<file path="src/rtl/matrix_outer_product_2x1_1x2.sv">
// 2x2 outer product C = d * x of a 2x1 column and a 1x2 row vector, computed one
// element per cycle on a single shared floating-point multiplier.

module mop_fp_mul #(
  parameter int exp_width  = 8,
  parameter int mant_width = 24
) (
  input  logic [exp_width+mant_width-1:0] a,
  input  logic [exp_width+mant_width-1:0] b,
  input  logic [2:0]                      round_mode,
  output logic [exp_width+mant_width-1:0] y,
  output logic [4:0]                      exc
);
  // Round modes: 0 RNE, 1 RTZ, 2 RDN, 3 RUP, 4 RMM (others RNE); flags {NV, DZ, OF, UF, NX}.
  // Subnormal inputs are treated as zero and tiny results flush to signed zero.
  localparam int frac_w = mant_width - 1;
  localparam int w      = exp_width + mant_width;
  localparam logic [exp_width+1:0] bias_e = (exp_width+2)'((1 << (exp_width - 1)) - 1);
  localparam logic [exp_width+1:0] ovf_e  = bias_e + (exp_width+2)'((1 << exp_width) - 1);

  logic                      sign;
  logic [exp_width-1:0]      ea, eb;
  logic [frac_w-1:0]         fa, fb;
  logic                      a_zero, b_zero, a_inf, b_inf, a_nan, b_nan, a_snan, b_snan;
  logic [2*mant_width-1:0]   prod, norm;
  logic [mant_width-1:0]     keep;
  logic                      guard, sticky, inc, carry, to_max;
  logic [frac_w-1:0]         frac_rnd;
  logic [exp_width+1:0]      e_sum;

  assign sign   = a[w-1] ^ b[w-1];
  assign ea     = a[w-2:frac_w];
  assign eb     = b[w-2:frac_w];
  assign fa     = a[frac_w-1:0];
  assign fb     = b[frac_w-1:0];
  assign a_zero = (ea == '0);
  assign b_zero = (eb == '0);
  assign a_inf  = (ea == '1) && (fa == '0);
  assign b_inf  = (eb == '1) && (fb == '0);
  assign a_nan  = (ea == '1) && (fa != '0);
  assign b_nan  = (eb == '1) && (fb != '0);
  assign a_snan = a_nan && !fa[frac_w-1];
  assign b_snan = b_nan && !fb[frac_w-1];

  assign prod     = (2*mant_width)'({1'b1, fa}) * (2*mant_width)'({1'b1, fb});
  assign norm     = prod[2*mant_width-1] ? prod : {prod[2*mant_width-2:0], 1'b0};
  assign keep     = norm[2*mant_width-1:mant_width];
  assign guard    = norm[mant_width-1];
  assign sticky   = |norm[mant_width-2:0];
  assign carry    = (&keep) & inc;
  assign frac_rnd = keep[frac_w-1:0] + frac_w'(inc);
  assign e_sum    = {2'b00, ea} + {2'b00, eb} + (exp_width+2)'(prod[2*mant_width-1])
                  + (exp_width+2)'(carry);
  assign to_max   = (round_mode == 3'd1) || ((round_mode == 3'd2) && !sign)
                  || ((round_mode == 3'd3) && sign);

  // Rounding increment decision
  always_comb begin
    inc = 1'b0;
    case (round_mode)
      3'd0:    inc = guard & (sticky | keep[0]);
      3'd1:    inc = 1'b0;
      3'd2:    inc = sign & (guard | sticky);
      3'd3:    inc = ~sign & (guard | sticky);
      3'd4:    inc = guard;
      default: inc = guard & (sticky | keep[0]);
    endcase
  end

  // Result and exception selection
  always_comb begin
    y   = '0;
    exc = 5'b00000;
    if (a_nan || b_nan || (a_inf && b_zero) || (b_inf && a_zero)) begin
      y      = {1'b0, {exp_width{1'b1}}, 1'b1, {(frac_w-1){1'b0}}};
      exc[4] = (a_inf && b_zero) || (b_inf && a_zero) || a_snan || b_snan;
    end else if (a_inf || b_inf) begin
      y = {sign, {exp_width{1'b1}}, {frac_w{1'b0}}};
    end else if (a_zero || b_zero) begin
      y = {sign, {(w-1){1'b0}}};
    end else if (e_sum >= ovf_e) begin
      exc = 5'b00101;
      if (to_max) y = {sign, {(exp_width-1){1'b1}}, 1'b0, {frac_w{1'b1}}};
      else        y = {sign, {exp_width{1'b1}}, {frac_w{1'b0}}};
    end else if (e_sum <= bias_e) begin
      exc = 5'b00011;
      y   = {sign, {(w-1){1'b0}}};
    end else begin
      y      = {sign, exp_width'(e_sum - bias_e), frac_rnd};
      exc[0] = guard | sticky;
    end
  end
endmodule

module matrix_outer_product_2x1_1x2 #(
  parameter int exp_width  = 8,
  parameter int mant_width = 24
) (
  input  logic                            clk,
  input  logic                            rst_n,
  input  logic                            in_valid,
  output logic                            in_ready,
  input  logic [exp_width+mant_width-1:0] d1,
  input  logic [exp_width+mant_width-1:0] d2,
  input  logic [exp_width+mant_width-1:0] x1,
  input  logic [exp_width+mant_width-1:0] x2,
  input  logic [2:0]                      round_mode,
  output logic                            out_valid,
  input  logic                            out_ready,
  output logic [exp_width+mant_width-1:0] c11,
  output logic [exp_width+mant_width-1:0] c12,
  output logic [exp_width+mant_width-1:0] c21,
  output logic [exp_width+mant_width-1:0] c22,
  output logic [4:0]                      exceptions
);
  localparam int w = exp_width + mant_width;

  typedef enum logic [1:0] {IDLE = 2'd0, MUL = 2'd1, DONE = 2'd2} state_t;

  state_t       state_q, state_d;
  logic [1:0]   idx_q, idx_d;
  logic [w-1:0] d1_q, d1_d, d2_q, d2_d, x1_q, x1_d, x2_q, x2_d;
  logic [2:0]   rm_q, rm_d;
  logic [w-1:0] c11_q, c11_d, c12_q, c12_d, c21_q, c21_d, c22_q, c22_d;
  logic [4:0]   exc_q, exc_d;
  logic         in_ready_q, in_ready_d, out_valid_q, out_valid_d;
  logic [w-1:0] mul_a, mul_b, mul_y;
  logic [4:0]   mul_exc;

  // idx bit 1 picks the d row, bit 0 the x column
  assign mul_a = idx_q[1] ? d2_q : d1_q;
  assign mul_b = idx_q[0] ? x2_q : x1_q;

  mop_fp_mul #(.exp_width(exp_width), .mant_width(mant_width)) u_mul (
    .a(mul_a), .b(mul_b), .round_mode(rm_q), .y(mul_y), .exc(mul_exc)
  );

  // Next-state and datapath update
  always_comb begin
    state_d     = state_q;
    idx_d       = idx_q;
    d1_d        = d1_q;
    d2_d        = d2_q;
    x1_d        = x1_q;
    x2_d        = x2_q;
    rm_d        = rm_q;
    c11_d       = c11_q;
    c12_d       = c12_q;
    c21_d       = c21_q;
    c22_d       = c22_q;
    exc_d       = exc_q;
    in_ready_d  = in_ready_q;
    out_valid_d = out_valid_q;
    case (state_q)
      IDLE: begin
        if (in_valid) begin
          d1_d       = d1;
          d2_d       = d2;
          x1_d       = x1;
          x2_d       = x2;
          rm_d       = round_mode;
          exc_d      = 5'b00000;
          idx_d      = 2'd0;
          state_d    = MUL;
          in_ready_d = 1'b0;
        end else begin
          state_d = IDLE;
        end
      end
      MUL: begin
        case (idx_q)
          2'd0:    c11_d = mul_y;
          2'd1:    c12_d = mul_y;
          2'd2:    c21_d = mul_y;
          default: c22_d = mul_y;
        endcase
        exc_d = exc_q | mul_exc;
        idx_d = idx_q + 2'd1;
        if (idx_q == 2'd3) begin
          state_d     = DONE;
          out_valid_d = 1'b1;
        end else begin
          state_d = MUL;
        end
      end
      DONE: begin
        if (out_ready) begin
          state_d     = IDLE;
          out_valid_d = 1'b0;
          in_ready_d  = 1'b1;
        end else begin
          state_d = DONE;
        end
      end
      default: begin
        state_d     = IDLE;
        in_ready_d  = 1'b1;
        out_valid_d = 1'b0;
      end
    endcase
  end

  // State registers with synchronous active-low reset
  always_ff @(posedge clk) begin
    if (!rst_n) begin
      state_q     <= IDLE;
      idx_q       <= 2'd0;
      d1_q        <= '0;
      d2_q        <= '0;
      x1_q        <= '0;
      x2_q        <= '0;
      rm_q        <= 3'd0;
      c11_q       <= '0;
      c12_q       <= '0;
      c21_q       <= '0;
      c22_q       <= '0;
      exc_q       <= 5'b00000;
      in_ready_q  <= 1'b1;
      out_valid_q <= 1'b0;
    end else begin
      state_q     <= state_d;
      idx_q       <= idx_d;
      d1_q        <= d1_d;
      d2_q        <= d2_d;
      x1_q        <= x1_d;
      x2_q        <= x2_d;
      rm_q        <= rm_d;
      c11_q       <= c11_d;
      c12_q       <= c12_d;
      c21_q       <= c21_d;
      c22_q       <= c22_d;
      exc_q       <= exc_d;
      in_ready_q  <= in_ready_d;
      out_valid_q <= out_valid_d;
    end
  end

  assign in_ready   = in_ready_q;
  assign out_valid  = out_valid_q;
  assign c11        = c11_q;
  assign c12        = c12_q;
  assign c21        = c21_q;
  assign c22        = c22_q;
  assign exceptions = exc_q;
endmodule

</file>
<file path="config.mk">
export PLATFORM = asap7
export DESIGN_NAME = matrix_outer_product_2x1_1x2
export DESIGN_NICKNAME = d
export VERILOG_FILES = /design/src/rtl/matrix_outer_product_2x1_1x2.sv
export SDC_FILE = /design/constraint.sdc
export NUM_CORES = 2
export LEC_CHECK = 0
export ABC_AREA = 1
export CORE_MARGIN = 0.5
export CORE_UTILIZATION = 40
export CORNER = WC
export CTS_CLUSTER_DIAMETER = 8
export CTS_CLUSTER_SIZE = 12
export DETAILED_ROUTE_END_ITERATION = 8
export DONT_BUFFER_PORTS = 1
export PLACE_DENSITY_LB_ADDON = 0.2
export RECOVER_POWER = 25
export SYNTH_ARGS = -nofsm -noshare
export SYNTH_HDL_FRONTEND = slang
export SYNTH_SLANG_ARGS = --single-unit
</file>
<file path="constraint.sdc">
# times in ps, capacitances in fF
create_clock -name clk -period 4590 [get_ports clk]
set_input_delay 918 -clock clk [delete_from_list [all_inputs] [get_ports clk]]
set_output_delay 918 -clock clk [all_outputs]
set_load 1 [all_outputs]
</file>
<file path="asap7_excerpts/config.mk">
# Some lines of asap7/config.mk
# A value set with ?= is a default, which the design's own settings replace.
export DONT_USE_CELLS          = *x1p*_ASAP7* *xp*_ASAP7*
export DONT_USE_CELLS          += SDF* ICG*
export PLACE_DENSITY ?= 0.60
export MIN_ROUTING_LAYER       ?= M2
export MIN_CLK_ROUTING_LAYER   ?= M4
export MAX_ROUTING_LAYER       ?= M7
</file>
<file path="asap7_excerpts/tech.lef">
# Some lines of asap7/lef/asap7_tech_1x_201209.lef
LAYER M2
  TYPE ROUTING ;
  DIRECTION HORIZONTAL ;
  WIDTH 0.018 ;
  PITCH 0.045 0.036 ;
END M2
LAYER M3
  TYPE ROUTING ;
  DIRECTION VERTICAL ;
  PITCH 0.036 ;
  WIDTH 0.018 ;
END M3
LAYER M4
  TYPE ROUTING ;
  DIRECTION HORIZONTAL ;
  PITCH 0.048 ;
  WIDTH 0.024 ;
END M4
LAYER M5
  TYPE ROUTING ;
  DIRECTION VERTICAL ;
  PITCH 0.048 ;
  WIDTH 0.024 ;
END M5
LAYER M6
  TYPE ROUTING ;
  DIRECTION HORIZONTAL ;
  PITCH 0.064 ;
  WIDTH 0.032 ;
END M6
LAYER M7
  TYPE ROUTING ;
  DIRECTION VERTICAL ;
  PITCH 0.064 ;
  WIDTH 0.032 ;
  TYPE ROUTING ;
  DIRECTION VERTICAL ;
END M7
# Some lines of asap7/lef/asap7sc7p5t_28_R_1x_220121a.lef
SITE asap7sc7p5t
  CLASS CORE ;
  SIZE 0.054 BY 0.270 ;
END asap7sc7p5t
</file>
<file path="asap7_excerpts/setRC.tcl">
# Some lines of asap7/setRC.tcl
# Resistance in kohm and capacitance in fF, per um of wire. Final timing uses extracted values instead.
set_layer_rc -layer M2 -resistance 4.62311E-02 -capacitance 1.84542E-01
set_layer_rc -layer M3 -resistance 3.63251E-02 -capacitance 1.53955E-01
set_layer_rc -layer M4 -resistance 2.03083E-02 -capacitance 1.89434E-01
set_layer_rc -layer M5 -resistance 1.93005E-02 -capacitance 1.71593E-01
set_layer_rc -layer M6 -resistance 1.18619E-02 -capacitance 1.76146E-01
set_layer_rc -layer M7 -resistance 1.25311E-02 -capacitance 1.47030E-01
set_wire_rc -signal -resistance 3.23151E-02 -capacitance 1.73323E-01
set_wire_rc -clock -resistance 5.13971E-02 -capacitance 1.44549E-01
</file>
<file path="asap7_excerpts/cells.lib">
/* An excerpt, not the whole library; the values are those that the flow read. It holds, for a
   selection of cell families, the type with the most total area after synthesis. Some cells of the
   worst setup path after synthesis are included. Delay tables are given for some arcs of that path,
   cut to the rows and columns near its slews and loads. The other tables are samples, cut to their
   first index points. Units and nominal conditions, the same in each file, are given once. Other
   cells, attributes and tables are omitted. */
/* asap7/lib/NLDM/asap7sc7p5t_INVBUF_RVT_SS_nldm_220122.lib.gz */
library (asap7sc7p5t_INVBUF_RVT_SS_nldm_211120) {
  delay_model : table_lookup;
  capacitive_load_unit (1,ff);
  leakage_power_unit : "1pW";
  time_unit : "1ps";
  voltage_unit : "1V";
  input_threshold_pct_fall : 50;
  input_threshold_pct_rise : 50;
  nom_temperature : 100;
  nom_voltage : 0.63;
  output_threshold_pct_fall : 50;
  output_threshold_pct_rise : 50;
  slew_lower_threshold_pct_fall : 10;
  slew_lower_threshold_pct_rise : 10;
  slew_upper_threshold_pct_fall : 90;
  slew_upper_threshold_pct_rise : 90;
  operating_conditions (PVT_0P63V_100C) {
    process : 1;
    temperature : 100;
    voltage : 0.63;
  }
  lu_table_template (delay_template_7x7_x1) {
    variable_1 : input_net_transition;
    variable_2 : total_output_net_capacitance;
  }
  cell (INVx1_ASAP7_75t_R) {
    area : 0.04374;
    leakage_power () {
      value : 707.158;
    }
    pin (Y) {
      direction : output;
      function : "!A";
      max_capacitance : 46.08;
      timing () {
        related_pin : "A";
        timing_sense : negative_unate;
        timing_type : combinational;
        cell_fall (delay_template_7x7_x1) {
          index_1 ("20, 40");
          index_2 ("1.44, 2.88");
          values ( \
            "17.2632, 24.2587", \
            "23.5335, 31.9242" \
          );
        }
      }
    }
    pin (A) {
      direction : input;
      capacitance : 0.578766;
    }
  }
}
/* asap7/lib/NLDM/asap7sc7p5t_OA_RVT_SS_nldm_211120.lib.gz */
library (asap7sc7p5t_OA_RVT_SS_nldm_211120) {
  lu_table_template (delay_template_7x7_x1) {
    variable_1 : input_net_transition;
    variable_2 : total_output_net_capacitance;
  }
  cell (OAI21x1_ASAP7_75t_R) {
    area : 0.11664;
    pin (Y) {
      direction : output;
      function : "(!A1 * !A2) + (!B)";
      max_capacitance : 46.08;
      timing () {
        related_pin : "A2";
        timing_sense : negative_unate;
        timing_type : combinational;
        cell_fall (delay_template_7x7_x1) {
          index_1 ("5, 10, 20, 40");
          index_2 ("2.88, 5.76");
          values ( \
            "20.4552, 33.0275", \
            "21.8697, 34.47", \
            "24.5321, 37.1609", \
            "29.7873, 42.5537" \
          );
        }
      }
    }
    pin (A1) {
      direction : input;
      capacitance : 1.02824;
    }
    pin (A2) {
      direction : input;
      capacitance : 0.874367;
    }
    pin (B) {
      direction : input;
      capacitance : 1.16756;
    }
  }
}
/* asap7/lib/NLDM/asap7sc7p5t_SEQ_RVT_SS_nldm_220123.lib */
library (asap7sc7p5t_SEQ_RVT_SS_nldm_220123) {
  cell (DFFHQNx1_ASAP7_75t_R) {
    area : 0.2916;
    leakage_power () {
      value : 3148.24;
    }
    pin (QN) {
      direction : output;
      function : "IQN";
      max_capacitance : 46.08;
    }
    pin (CLK) {
      direction : input;
      capacitance : 0.446638;
    }
    pin (D) {
      direction : input;
      capacitance : 0.524726;
    }
    ff (IQN,IQNN) {
      clocked_on : "CLK";
      next_state : "!D";
    }
  }
}
/* asap7/lib/NLDM/asap7sc7p5t_SIMPLE_RVT_SS_nldm_211120.lib.gz */
library (asap7sc7p5t_SIMPLE_RVT_SS_nldm_211120) {
  lu_table_template (delay_template_7x7_x1) {
    variable_1 : input_net_transition;
    variable_2 : total_output_net_capacitance;
  }
  power_lut_template (power_template_7x7_x1) {
    variable_1 : input_transition_time;
    variable_2 : total_output_net_capacitance;
  }
  cell (AND2x2_ASAP7_75t_R) {
    area : 0.08748;
    pin (Y) {
      direction : output;
      function : "(A * B)";
      max_capacitance : 92.16;
      timing () {
        related_pin : "B";
        timing_sense : positive_unate;
        timing_type : combinational;
        cell_rise (delay_template_7x7_x1) {
          index_1 ("20, 40, 80");
          index_2 ("1.44, 2.88, 5.76, 11.52");
          values ( \
            "32.8624, 38.5289, 48.544, 67.4141", \
            "39.1545, 44.7979, 54.791, 73.6516", \
            "48.3686, 54.1786, 64.3634, 83.3068" \
          );
        }
      }
    }
    pin (A) {
      direction : input;
      capacitance : 0.447496;
    }
    pin (B) {
      direction : input;
      capacitance : 0.490388;
    }
  }
  cell (FAx1_ASAP7_75t_R) {
    area : 0.20412;
    leakage_power () {
      value : 2874.07;
    }
    pin (CON) {
      direction : output;
      function : "(!A * !B) + (!A * !CI) + (!B * !CI)";
      max_capacitance : 46.08;
      internal_power () {
        related_pin : "CI";
        when : "(!A * B)";
        rise_power (power_template_7x7_x1) {
          index_1 ("5, 10, 20");
          index_2 ("0.72, 1.44, 2.88");
          values ( \
            "0.164031, 0.164615, 0.165384", \
            "0.163031, 0.16404, 0.165001", \
            "0.160491, 0.161748, 0.163279" \
          );
        }
      }
    }
    pin (SN) {
      direction : output;
      function : "(A * B * !CI) + (A * !B * CI) + (!A * B * CI) + (!A * !B * !CI)";
      max_capacitance : 46.08;
    }
    pin (A) {
      direction : input;
      capacitance : 1.68142;
    }
    pin (B) {
      direction : input;
      capacitance : 1.83977;
    }
    pin (CI) {
      direction : input;
      capacitance : 1.3961;
    }
  }
  cell (NAND2x1_ASAP7_75t_R) {
    area : 0.08748;
    pin (Y) {
      direction : output;
      function : "(!A) + (!B)";
      max_capacitance : 46.08;
      timing () {
        related_pin : "A";
        timing_sense : negative_unate;
        timing_type : combinational;
        cell_rise (delay_template_7x7_x1) {
          index_1 ("40, 80, 160");
          index_2 ("0.72, 1.44");
          values ( \
            "27.0473, 32.5429", \
            "36.5192, 44.0199", \
            "49.6106, 59.9014" \
          );
        }
      }
    }
    pin (A) {
      direction : input;
      capacitance : 0.924899;
    }
    pin (B) {
      direction : input;
      capacitance : 0.924444;
    }
  }
  cell (NOR2x1_ASAP7_75t_R) {
    area : 0.08748;
    leakage_power () {
      value : 1352.53;
    }
    pin (Y) {
      direction : output;
      function : "(!A * !B)";
      max_capacitance : 46.08;
      timing () {
        related_pin : "A";
        timing_sense : negative_unate;
        timing_type : combinational;
        cell_fall (delay_template_7x7_x1) {
          index_1 ("40, 80, 160");
          index_2 ("1.44, 2.88");
          values ( \
            "28.3449, 35.9602", \
            "38.8807, 49.1963", \
            "54.0087, 68.5181" \
          );
        }
      }
    }
    pin (A) {
      direction : input;
      capacitance : 0.940205;
    }
    pin (B) {
      direction : input;
      capacitance : 0.955654;
    }
  }
}
</file>
# [Word-level counts from Yosys, hierarchy flattened]
# Index checks and enable logic that the tools add are counted.
[word_totals] reg_bits=270 out_inout_bits=135 elab_cells=123
[op_classes] addsub=6 multipliers=1 n_lt_le_gt_ge=2 n_eq_ne=14 n_mux=31 bitwise_logic=12 n_reduce_logical=43
[op_table] operator="$mux W31" count=4
[op_table] operator="$mux W32" count=3
[op_table] operator="$mul A24 B24 Y48" count=1
[op_table] operator="$mux W48" count=1
[op_table] operator="$logic_not A23 Y1" count=2
[op_table] operator="$reduce_bool A23 Y1" count=2
[op_table] operator="$mux W24" count=1
[op_table] operator="$reduce_and A24 Y1" count=1
[op_table] operator="$add A23 B1 Y23" count=1
[op_table] operator="$reduce_or A23 Y1" count=1
[op_table] operator="$add A10 B1 Y10" count=2
[op_table] operator="$eq A8 B8 Y1 const B" count=2
[op_table] operator="$logic_not A8 Y1" count=2
[op_table] operator="$mux W5" count=3
[op_table] operator="$reduce_and A2 Y1" count=6
[op_table] operator="$ge A10 B9 Y1 const B" count=1
[op_table] operator="$le A10 B7 Y1 const B" count=1
[op_table] operator="$logic_and A1 B1 Y1" count=10
[op_table] operator="$logic_or A1 B1 Y1" count=10
[op_table] operator="$pmux W5 S2" count=1
[op_table] operator="$add A8 B8 Y9" count=1
[op_table] operator="$mux W1" count=8
[op_table] operator="$sub A8 B7 Y8 const B" count=1
[op_table] operator="$eq A2 B2 Y1 const B" count=3
[op_table] operator="other kinds (23)" count=41

# [Logic depth before layout (Yosys ltp)]
[logic_depth] depth_word=17 depth_mapped=58 ltp_nobuf=51

# [Modules after synthesis]
# A second synthesis with hierarchy kept.
[unflattened] cells_unflattened=4503 area_unflattened_um2=496.099
[modules_own_cells] mod="mop_fp_mul" instances=1 cells_per_inst=2961 area_per_inst_um2=298.977
[modules_own_cells] mod="matrix_outer_product_2x1_1x2" instances=1 cells_per_inst=1542 area_per_inst_um2=197.122

# [Worst setup path after synthesis]
# No wires, ideal clock.
[synth_path] path_kind="flip-flop to flip-flop" from="register idx_q[0]" to="register c11_q[0] (netlist: c11[0])" setup_time_ps=29.9 t_arrival_ps=2581.3 t_required_ps=4560.1 path_slack_ps=1978.8 stages_incl_launch_ff=54 path_buffers=8 synth_period_minus_slack_ps=2611.2 cell_sequence="DFFHQNx1 -> BUFx6f -> BUFx2 -> BUFx2 -> BUFx2 -> NAND2x1 -> OA21x2 -> BUFx2 -> BUFx2 -> NOR2x1 -> FAx1 -> INVx1 -> FAx1 -> FAx1 -> FAx1 -> INVx1 -> FAx1 -> INVx1 -> (+18 left out) -> NOR2x2 -> NAND2x1 -> OR4x1 -> FAx1 -> AND3x1 -> AND3x1 -> AND2x2 -> XOR2x2 -> INVx1 -> AO21x1 -> BUFx2 -> AND2x2 -> INVx1 -> BUFx2 -> NOR2x1 -> OA21x2 -> OAI21x1 -> AOI21x1"
[synth_between] elab_chain_cells=15
[synth_lines] element="start, declared" line="121" text="logic [1:0] idx_q, idx_d;"
[synth_lines] element="start signal, assigned" line="222" text="idx_q <= idx_d;"
[synth_lines] element="$mux W32" line="132" text="assign mul_b = idx_q[0] ? x2_q : x1_q;"
[synth_lines] element="$mul A24 B24 Y48" line="45" text="assign prod = (2*mant_width)'({1'b1, fa}) * (2*mant_width)'({1'b1, fb});"
[synth_lines] element="$mux W48" line="46" text="assign norm = prod[2*mant_width-1] ? prod : {prod[2*mant_width-2:0], 1'b0};"
[synth_lines] element="$reduce_or A23 Y1" line="49" text="assign sticky = |norm[mant_width-2:0];"
[synth_lines] element="$or A1 B1 Y1 (on tied branches)"
[synth_lines] element="$and A1 B1 Y1 (on tied branches)"
[synth_lines] element="$pmux W1 S4" line="60" text="case (round_mode)"
[synth_lines] element="$and A1 B1 Y1" line="50" text="assign carry = (&keep) & inc;"
[synth_lines] element="$add A10 B1 Y10" line="53" text="+ (exp_width+2)'(carry);"
[synth_lines] element="$le A10 B7 Y1" line="85" text="end else if (e_sum <= bias_e) begin"
[synth_lines] element="$mux W31" line="85"
[synth_lines] element="$mux W31" line="81" text="end else if (e_sum >= ovf_e) begin"
[synth_lines] element="$mux W31" line="79" text="end else if (a_zero || b_zero) begin"
[synth_lines] element="$mux W31" line="77" text="end else if (a_inf || b_inf) begin"
[synth_lines] element="$mux W32" line="74" text="if (a_nan || b_nan || (a_inf && b_zero) || (b_inf && a_zero)) begin"
[synth_lines] element="end signal, assigned" line="213" text="c11_q <= '0;"
[synth_lines] element="end signal, assigned" line="228" text="c11_q <= c11_d;"
[synth_lines] element="end, declared" line="124" text="logic [w-1:0] c11_q, c11_d, c12_q, c12_d, c21_q, c21_d, c22_q, c22_d;"
# Several ways; a longest one is shown, not always the timed one.
# A chain may end at the register's enable or synchronous reset.

# [Final worst setup path]
[layout_path] from="register idx_q[0]" to="register c22_q[12] (netlist: c22[12])"
[layout_between] elab_chain_cells=15
[layout_lines] element="$mux W32" line="132"
[layout_lines] element="$mul A24 B24 Y48" line="45"
[layout_lines] element="$mux W48" line="46"
[layout_lines] element="$reduce_or A23 Y1" line="49"
[layout_lines] element="$or A1 B1 Y1 (on tied branches)"
[layout_lines] element="$and A1 B1 Y1 (on tied branches)"
[layout_lines] element="$pmux W1 S4" line="60"
[layout_lines] element="$and A1 B1 Y1" line="50"
[layout_lines] element="$add A10 B1 Y10" line="53"
[layout_lines] element="$le A10 B7 Y1" line="85"
[layout_lines] element="$mux W31" line="85"
[layout_lines] element="$mux W31" line="81"
[layout_lines] element="$mux W31" line="79"
[layout_lines] element="$mux W31" line="77"
[layout_lines] element="$mux W32" line="74"
[layout_lines] element="end signal, assigned" line="216" text="c22_q <= '0;"
[layout_lines] element="end signal, assigned" line="231" text="c22_q <= c22_d;"
[layout_lines] element="end, declared" line="124"
# Several ways; a longest one is shown, not always the timed one.

# [The excerpt's cells in the synthesized netlist]
[synth_cell_usage] lib_cell="FAx1" count=478 area_um2=97.569
[synth_cell_usage] lib_cell="DFFHQNx1" count=269 area_um2=78.440
[synth_cell_usage] lib_cell="INVx1" count=1040 area_um2=45.490
[synth_cell_usage] lib_cell="NOR2x1" count=455 area_um2=39.803
[synth_cell_usage] lib_cell="NAND2x1" count=370 area_um2=32.368
[synth_cell_usage] lib_cell="AND2x2" count=140 area_um2=12.247
[synth_cell_usage] lib_cell="OAI21x1" count=69 area_um2=8.048
[synth_cell_usage] lib_cell="other types (37)" count=1385 area_um2=148.337
[synth_cell_usage] lib_cell="total" count=4206 area_um2=462.303

# [Cell delays on the worst setup path before layout]
# No wires, ideal clock.
[synth_launch] path_kind="flip-flop to flip-flop" launch_clk_at_ps=0.0
[synth_arcs] lib_cell="DFFHQNx1" arc="CLK to QN" edge_in_out="rise to fall" in_slew_ps=0.0 output_load_fF=1.70 arc_delay_ps=77.8
[synth_arcs] lib_cell="BUFx6f" arc="A to Y" edge_in_out="fall to fall" in_slew_ps=42.7 output_load_fF=8.18 arc_delay_ps=42.2
[synth_arcs] lib_cell="BUFx2" arc="A to Y" edge_in_out="fall to fall" in_slew_ps=21.6 output_load_fF=6.99 arc_delay_ps=49.2
[synth_arcs] lib_cell="BUFx2" arc="A to Y" edge_in_out="fall to fall" in_slew_ps=41.4 output_load_fF=6.66 arc_delay_ps=55.2
[synth_arcs] lib_cell="BUFx2" arc="A to Y" edge_in_out="fall to fall" in_slew_ps=40.1 output_load_fF=7.87 arc_delay_ps=57.8
[synth_arcs] lib_cell="NAND2x1" arc="A to Y" edge_in_out="fall to rise" in_slew_ps=45.9 output_load_fF=0.53 arc_delay_ps=26.9
[synth_arcs] lib_cell="OA21x2" arc="B to Y" edge_in_out="rise to rise" in_slew_ps=26.8 output_load_fF=0.51 arc_delay_ps=33.2
[synth_arcs] lib_cell="BUFx2" arc="A to Y" edge_in_out="rise to rise" in_slew_ps=13.9 output_load_fF=7.64 arc_delay_ps=48.7
[synth_arcs] lib_cell="BUFx2" arc="A to Y" edge_in_out="rise to rise" in_slew_ps=59.5 output_load_fF=9.17 arc_delay_ps=67.8
[synth_arcs] lib_cell="NOR2x1" arc="A to Y" edge_in_out="rise to fall" in_slew_ps=70.7 output_load_fF=1.84 arc_delay_ps=39.1
[synth_arcs] lib_cell="FAx1" arc="B to CON" edge_in_out="fall to rise" in_slew_ps=39.4 output_load_fF=0.58 arc_delay_ps=39.2
[synth_arcs] lib_cell="FAx1" arc="CON to SN" edge_in_out="rise to fall" in_slew_ps=54.0 output_load_fF=0.58 arc_delay_ps=25.5
[synth_arcs] lib_cell="(+32 left out)"
[synth_arcs] lib_cell="AND2x2" arc="B to Y" edge_in_out="rise to rise" in_slew_ps=39.9 output_load_fF=3.29 arc_delay_ps=46.2
[synth_arcs] lib_cell="XOR2x2" arc="A to Y" edge_in_out="rise to fall" in_slew_ps=31.6 output_load_fF=1.09 arc_delay_ps=45.5
[synth_arcs] lib_cell="INVx1" arc="A to Y" edge_in_out="fall to rise" in_slew_ps=17.1 output_load_fF=0.51 arc_delay_ps=12.8
[synth_arcs] lib_cell="AO21x1" arc="A1 to Y" edge_in_out="rise to rise" in_slew_ps=13.6 output_load_fF=0.51 arc_delay_ps=25.1
[synth_arcs] lib_cell="BUFx2" arc="A to Y" edge_in_out="rise to rise" in_slew_ps=14.7 output_load_fF=5.06 arc_delay_ps=40.6
[synth_arcs] lib_cell="AND2x2" arc="B to Y" edge_in_out="rise to rise" in_slew_ps=41.5 output_load_fF=1.91 arc_delay_ps=41.3
[synth_arcs] lib_cell="INVx1" arc="A to Y" edge_in_out="rise to fall" in_slew_ps=22.7 output_load_fF=2.09 arc_delay_ps=21.4
[synth_arcs] lib_cell="BUFx2" arc="A to Y" edge_in_out="fall to fall" in_slew_ps=25.5 output_load_fF=9.95 arc_delay_ps=57.9
[synth_arcs] lib_cell="NOR2x1" arc="A to Y" edge_in_out="fall to rise" in_slew_ps=55.7 output_load_fF=0.53 arc_delay_ps=22.5
[synth_arcs] lib_cell="OA21x2" arc="B to Y" edge_in_out="rise to rise" in_slew_ps=32.4 output_load_fF=0.87 arc_delay_ps=36.0
[synth_arcs] lib_cell="OAI21x1" arc="A2 to Y" edge_in_out="rise to fall" in_slew_ps=15.7 output_load_fF=3.53 arc_delay_ps=26.3
[synth_arcs] lib_cell="AOI21x1" arc="A2 to Y" edge_in_out="fall to rise" in_slew_ps=47.3 output_load_fF=0.52 arc_delay_ps=22.2
[synth_path_end] t_arrival_ps=2581.3 t_required_ps=4560.1 path_slack_ps=1978.8

==> summary.md <==
| Metric | Value |
|---|---|
| Yosys warning count | 1 |
| Hold wc startpoint | in_ready$_SDFFE_PN1P_ |
| R2r startpoint | idx_q[0]$_SDFFE_PN0P_ |
| Mapped Cells | 4206 |
| Slew HR | -1.44 |
| Final period utilization | 0.718 |
| R2R Path End | c22[12]$_SDFFE_PN0P_ |
| First-pass DRT Iterations | 4 |
| Worst R2R Path Depth | 48 |
| Vias per inst | 7.30 |
| Status | finished with violations |
| WL M3 | 5230 microns |
| # DRC | 0 |
| Post-route antenna net violation count | 0 |
| Largest net degree at the start of global routing | 140 |
| Number of global-route vias before repair | 28700 |
| Netlist Area Pre-Place | 462 sq um |
| Root Driver | BUFx8 |
| Final Max Slew Viols | 261 |
| Cts repair resizes | 0 |
| Max Fclk | 303 MHz |
| Starting Density | 0.404 |
| H-tree depth reported by CTS | 1 |
| # clock sinks | 269 |
| WL M4 | 1550 microns |
| Fin Setup TNS | 0 ps |
| Tot Pwr | 0.434 mW |
| M2 wire length | 4580 microns |
| Synth top area cells | FAx1 21%, DFFHQNx1 17%, INVx1 9.8% |
| Max incr delay on CP | 264 ps |
| Setup bufs post-CTS | 0 |
| I/O Pins | 270 |
| WL per Instance | 2.69 microns |
| Post-Syn Nets | 4819 |
| Synth Flop Type | DFFHQNx1 |
| Worst skew pair latency | 147 ps |
| Post-synth cell types | 44 |
| Max FO, Critical Path | 33 |
| Final Setup Violations | 0 |
| Pleak | 5260 nW |
| Finished Cell Area | 464 sq um |
| Slowest library cell on the worst path | DFFHQNx1 |
| RSZ-0062 raised after global routing | false |
| Failing checks | max-capacitance violations, max-slew violations |
| Synth area leader | FAx1 |
| CP arrival | 3408 ps |
| GRT Total Usage | 0.115 |
| CTS tree | built |
| Initial DRC count | 863 |
| Die area | 1220 sq um |
| CP startpoint | idx_q[0]$_SDFFE_PN0P_ |
| Hold WC Path Type | reg2reg |
| Commonest non-fill, non-tap cells in the layout | 1036 x INVx1, 478 x FAx1, 455 x NOR2x1 |
| Setup CP Type | reg2reg |
| Peak supply drop | 0.575 mV |
| CP startpoint kind | register |
| Final Critical Period | 3298 ps |
| Rows | 125 |
| Power per Cell Area | 934 nW/um^2 |
| Crit path top cell by count | INVx1 |
| MaxCap Viol Count | 2 |
| Grt ovf | 0 |
| Gpl congestion | 0.626 |
| Commonest non-fill, non-tap cell in the layout | INVx1 |
| CP endpoint | c22[12]$_SDFFE_PN0P_ |
| Fin util | 0.406 |
| Syn avg cell area | 0.110 sq um |
| Min Hold Slack | 79.1 ps |
| Sequential share of the synthesized area | 0.170 |
| Area grow syn2layout | 0.435% |
| Max Buffers Root-to-Sink | 3 |
| Die X | 35.0 microns |
| Placed Area | 454 sq um |
| Hold path depth | 1 |
| Number of port buffers | 0 |
| Clk_skew | 18.0 ps |
| Die Height | 35.0 microns |
| Area share of the largest cell type after synthesis | 0.211 |
| WP data required | 4700 ps |
| Antenna Cells | 0 |
| Synth Register Bits | 269 |
| First-pass GRT wire length | 17400 microns |
| Actual slew at the worst max-slew pin | 780 ps |
| Num CTS Buffers | 28 |
| Post-DP HPWL | 9400 microns |
| Core area | 1140 sq um |
| Fin nets | 4612 |
| Total wire length | 11700 microns |
| Hold Fails Final Rpt | 0 |
| Detailed-route via count | 31600 |
| Ratio of cells with drive above 1 in the final layout | 0.183 |
| Reg clk slew, reported paths | 18 ps |
| Worst R2R Setup Slack | 1292 ps |
| Hold-fix buffers, CTS | 0 |
| Post-synth ARST share | 0 |
| Critical Path Sink Type | register |
==> worst max-delay path, delay by kind of cell, from the launching register on <==
kind | cells | cell delay [ps]
buffers and inverters | 11 | 722
adder cells (fa/ha/maj) | 8 | 722
flip-flops | 1 | 264
AO/OA/AOI/OAI | 10 | 524
XOR/XNOR | 2 | 136
AND/OR/NAND/NOR | 17 | 854
==> state kept, by name (all words and copies together), names as in the netlist <==
name and flops:
in_ready 1, d1_q 32, idx_q 2, x2_q 32
rm_q 3, c21 32, out_valid 1, d2_q 32
state_q 2, c11 32, c22 32, exceptions 4
c12 32, x1_q 32
==> cell usage after synthesis, types with 16 or more instances <==
| cell type | instances |
|---|---|
| OAI21x1 | 69 |
| NAND2x1 | 370 |
| FAx1 | 478 |
| BUFx2 | 284 |
| OA211x2 | 72 |
| NAND3x1 | 16 |
| AND3x1 | 45 |
| OA21x2 | 201 |
| INVx1 | 1040 |
| XNOR2x2 | 30 |
| NOR2x1 | 455 |
| AO21x1 | 240 |
| XOR2x2 | 162 |
| AOI21x1 | 215 |
| OR3x1 | 17 |
| DFFHQNx1 | 269 |
| AND2x2 | 140 |
==> layout make-up <==
class,instances,area [sq um]
Clock buffer,38,9.65
Clock inverter,4,0.598
Fill cell,6115,680
Inverter,1042,45.7
Multi-Input combinational cell,2604,317
Sequential cell,269,78.5
Tap cell,313,9.13
Tie cell,1,0.0437
Timing Repair Buffer,53,4.18
==> how the worst min path moves through the flow <==
stage,endpoint,slack (ps)
5_1_grt,in_ready$_SDFFE_PN1P_,82
4_1_cts,in_ready$_SDFFE_PN1P_,81
2_1_floorplan,in_ready$_SDFFE_PN1P_,74
6_report,in_ready$_SDFFE_PN1P_,79
3_3_place_gp,in_ready$_SDFFE_PN1P_,80
3_5_place_dp,in_ready$_SDFFE_PN1P_,81
==> kinds of logic (layout without fill, tap and decap cells) <==
logic type / count (synthesis) / count (layout) / synth area share
AOI/OAI and AO/OA: 829 / 829 / 0.189
xor gates and xnor gates: 193 / 193 / 0.0670
adders and majority gates: 481 / 481 / 0.212
buffers and inverters: 1332 / 1137 / 0.145
DFF: 269 / 269 / 0.170
other: 1 / 1 / 0.0000946
and+or+nand+nor: 1101 / 1101 / 0.217
==> through the flow <==
| step | cells | setup WS, ps |
|---|---|---|
| 2_1_floorplan | 4206 | 1979 |
| 4_1_cts | 4322 | 1427 |
| 5_1_grt | 4324 | 1136 |
| 3_5_place_dp | 4280 | 1441 |
| 6_report | 4324 | 1292 |
| 3_3_place_gp | 4280 | 1456 |
==> report_power, final <==
group / switching, mW / internal [mW]
sequential: 0.00231 / 0.0599
clock: 0.0220 / 0.0348
combinational: 0.179 / 0.130
==> layer usage <==
| layer | vias up | part of all wire | track usage |
|---|---|---|---|
| M7 | - | 0 | 0 |
| M6 | 0 | 0 | 0 |
| M5 | 0 | 0.025 | 0.0166 |
| M4 | 236 | 0.13 | 0.0462 |
| M3 | 1997 | 0.45 | 0.211 |
| M2 | 18300 | 0.39 | 0.290 |
| M1 | 11000 | - | - |
Note: power is estimated with default switching activity, not from simulation.
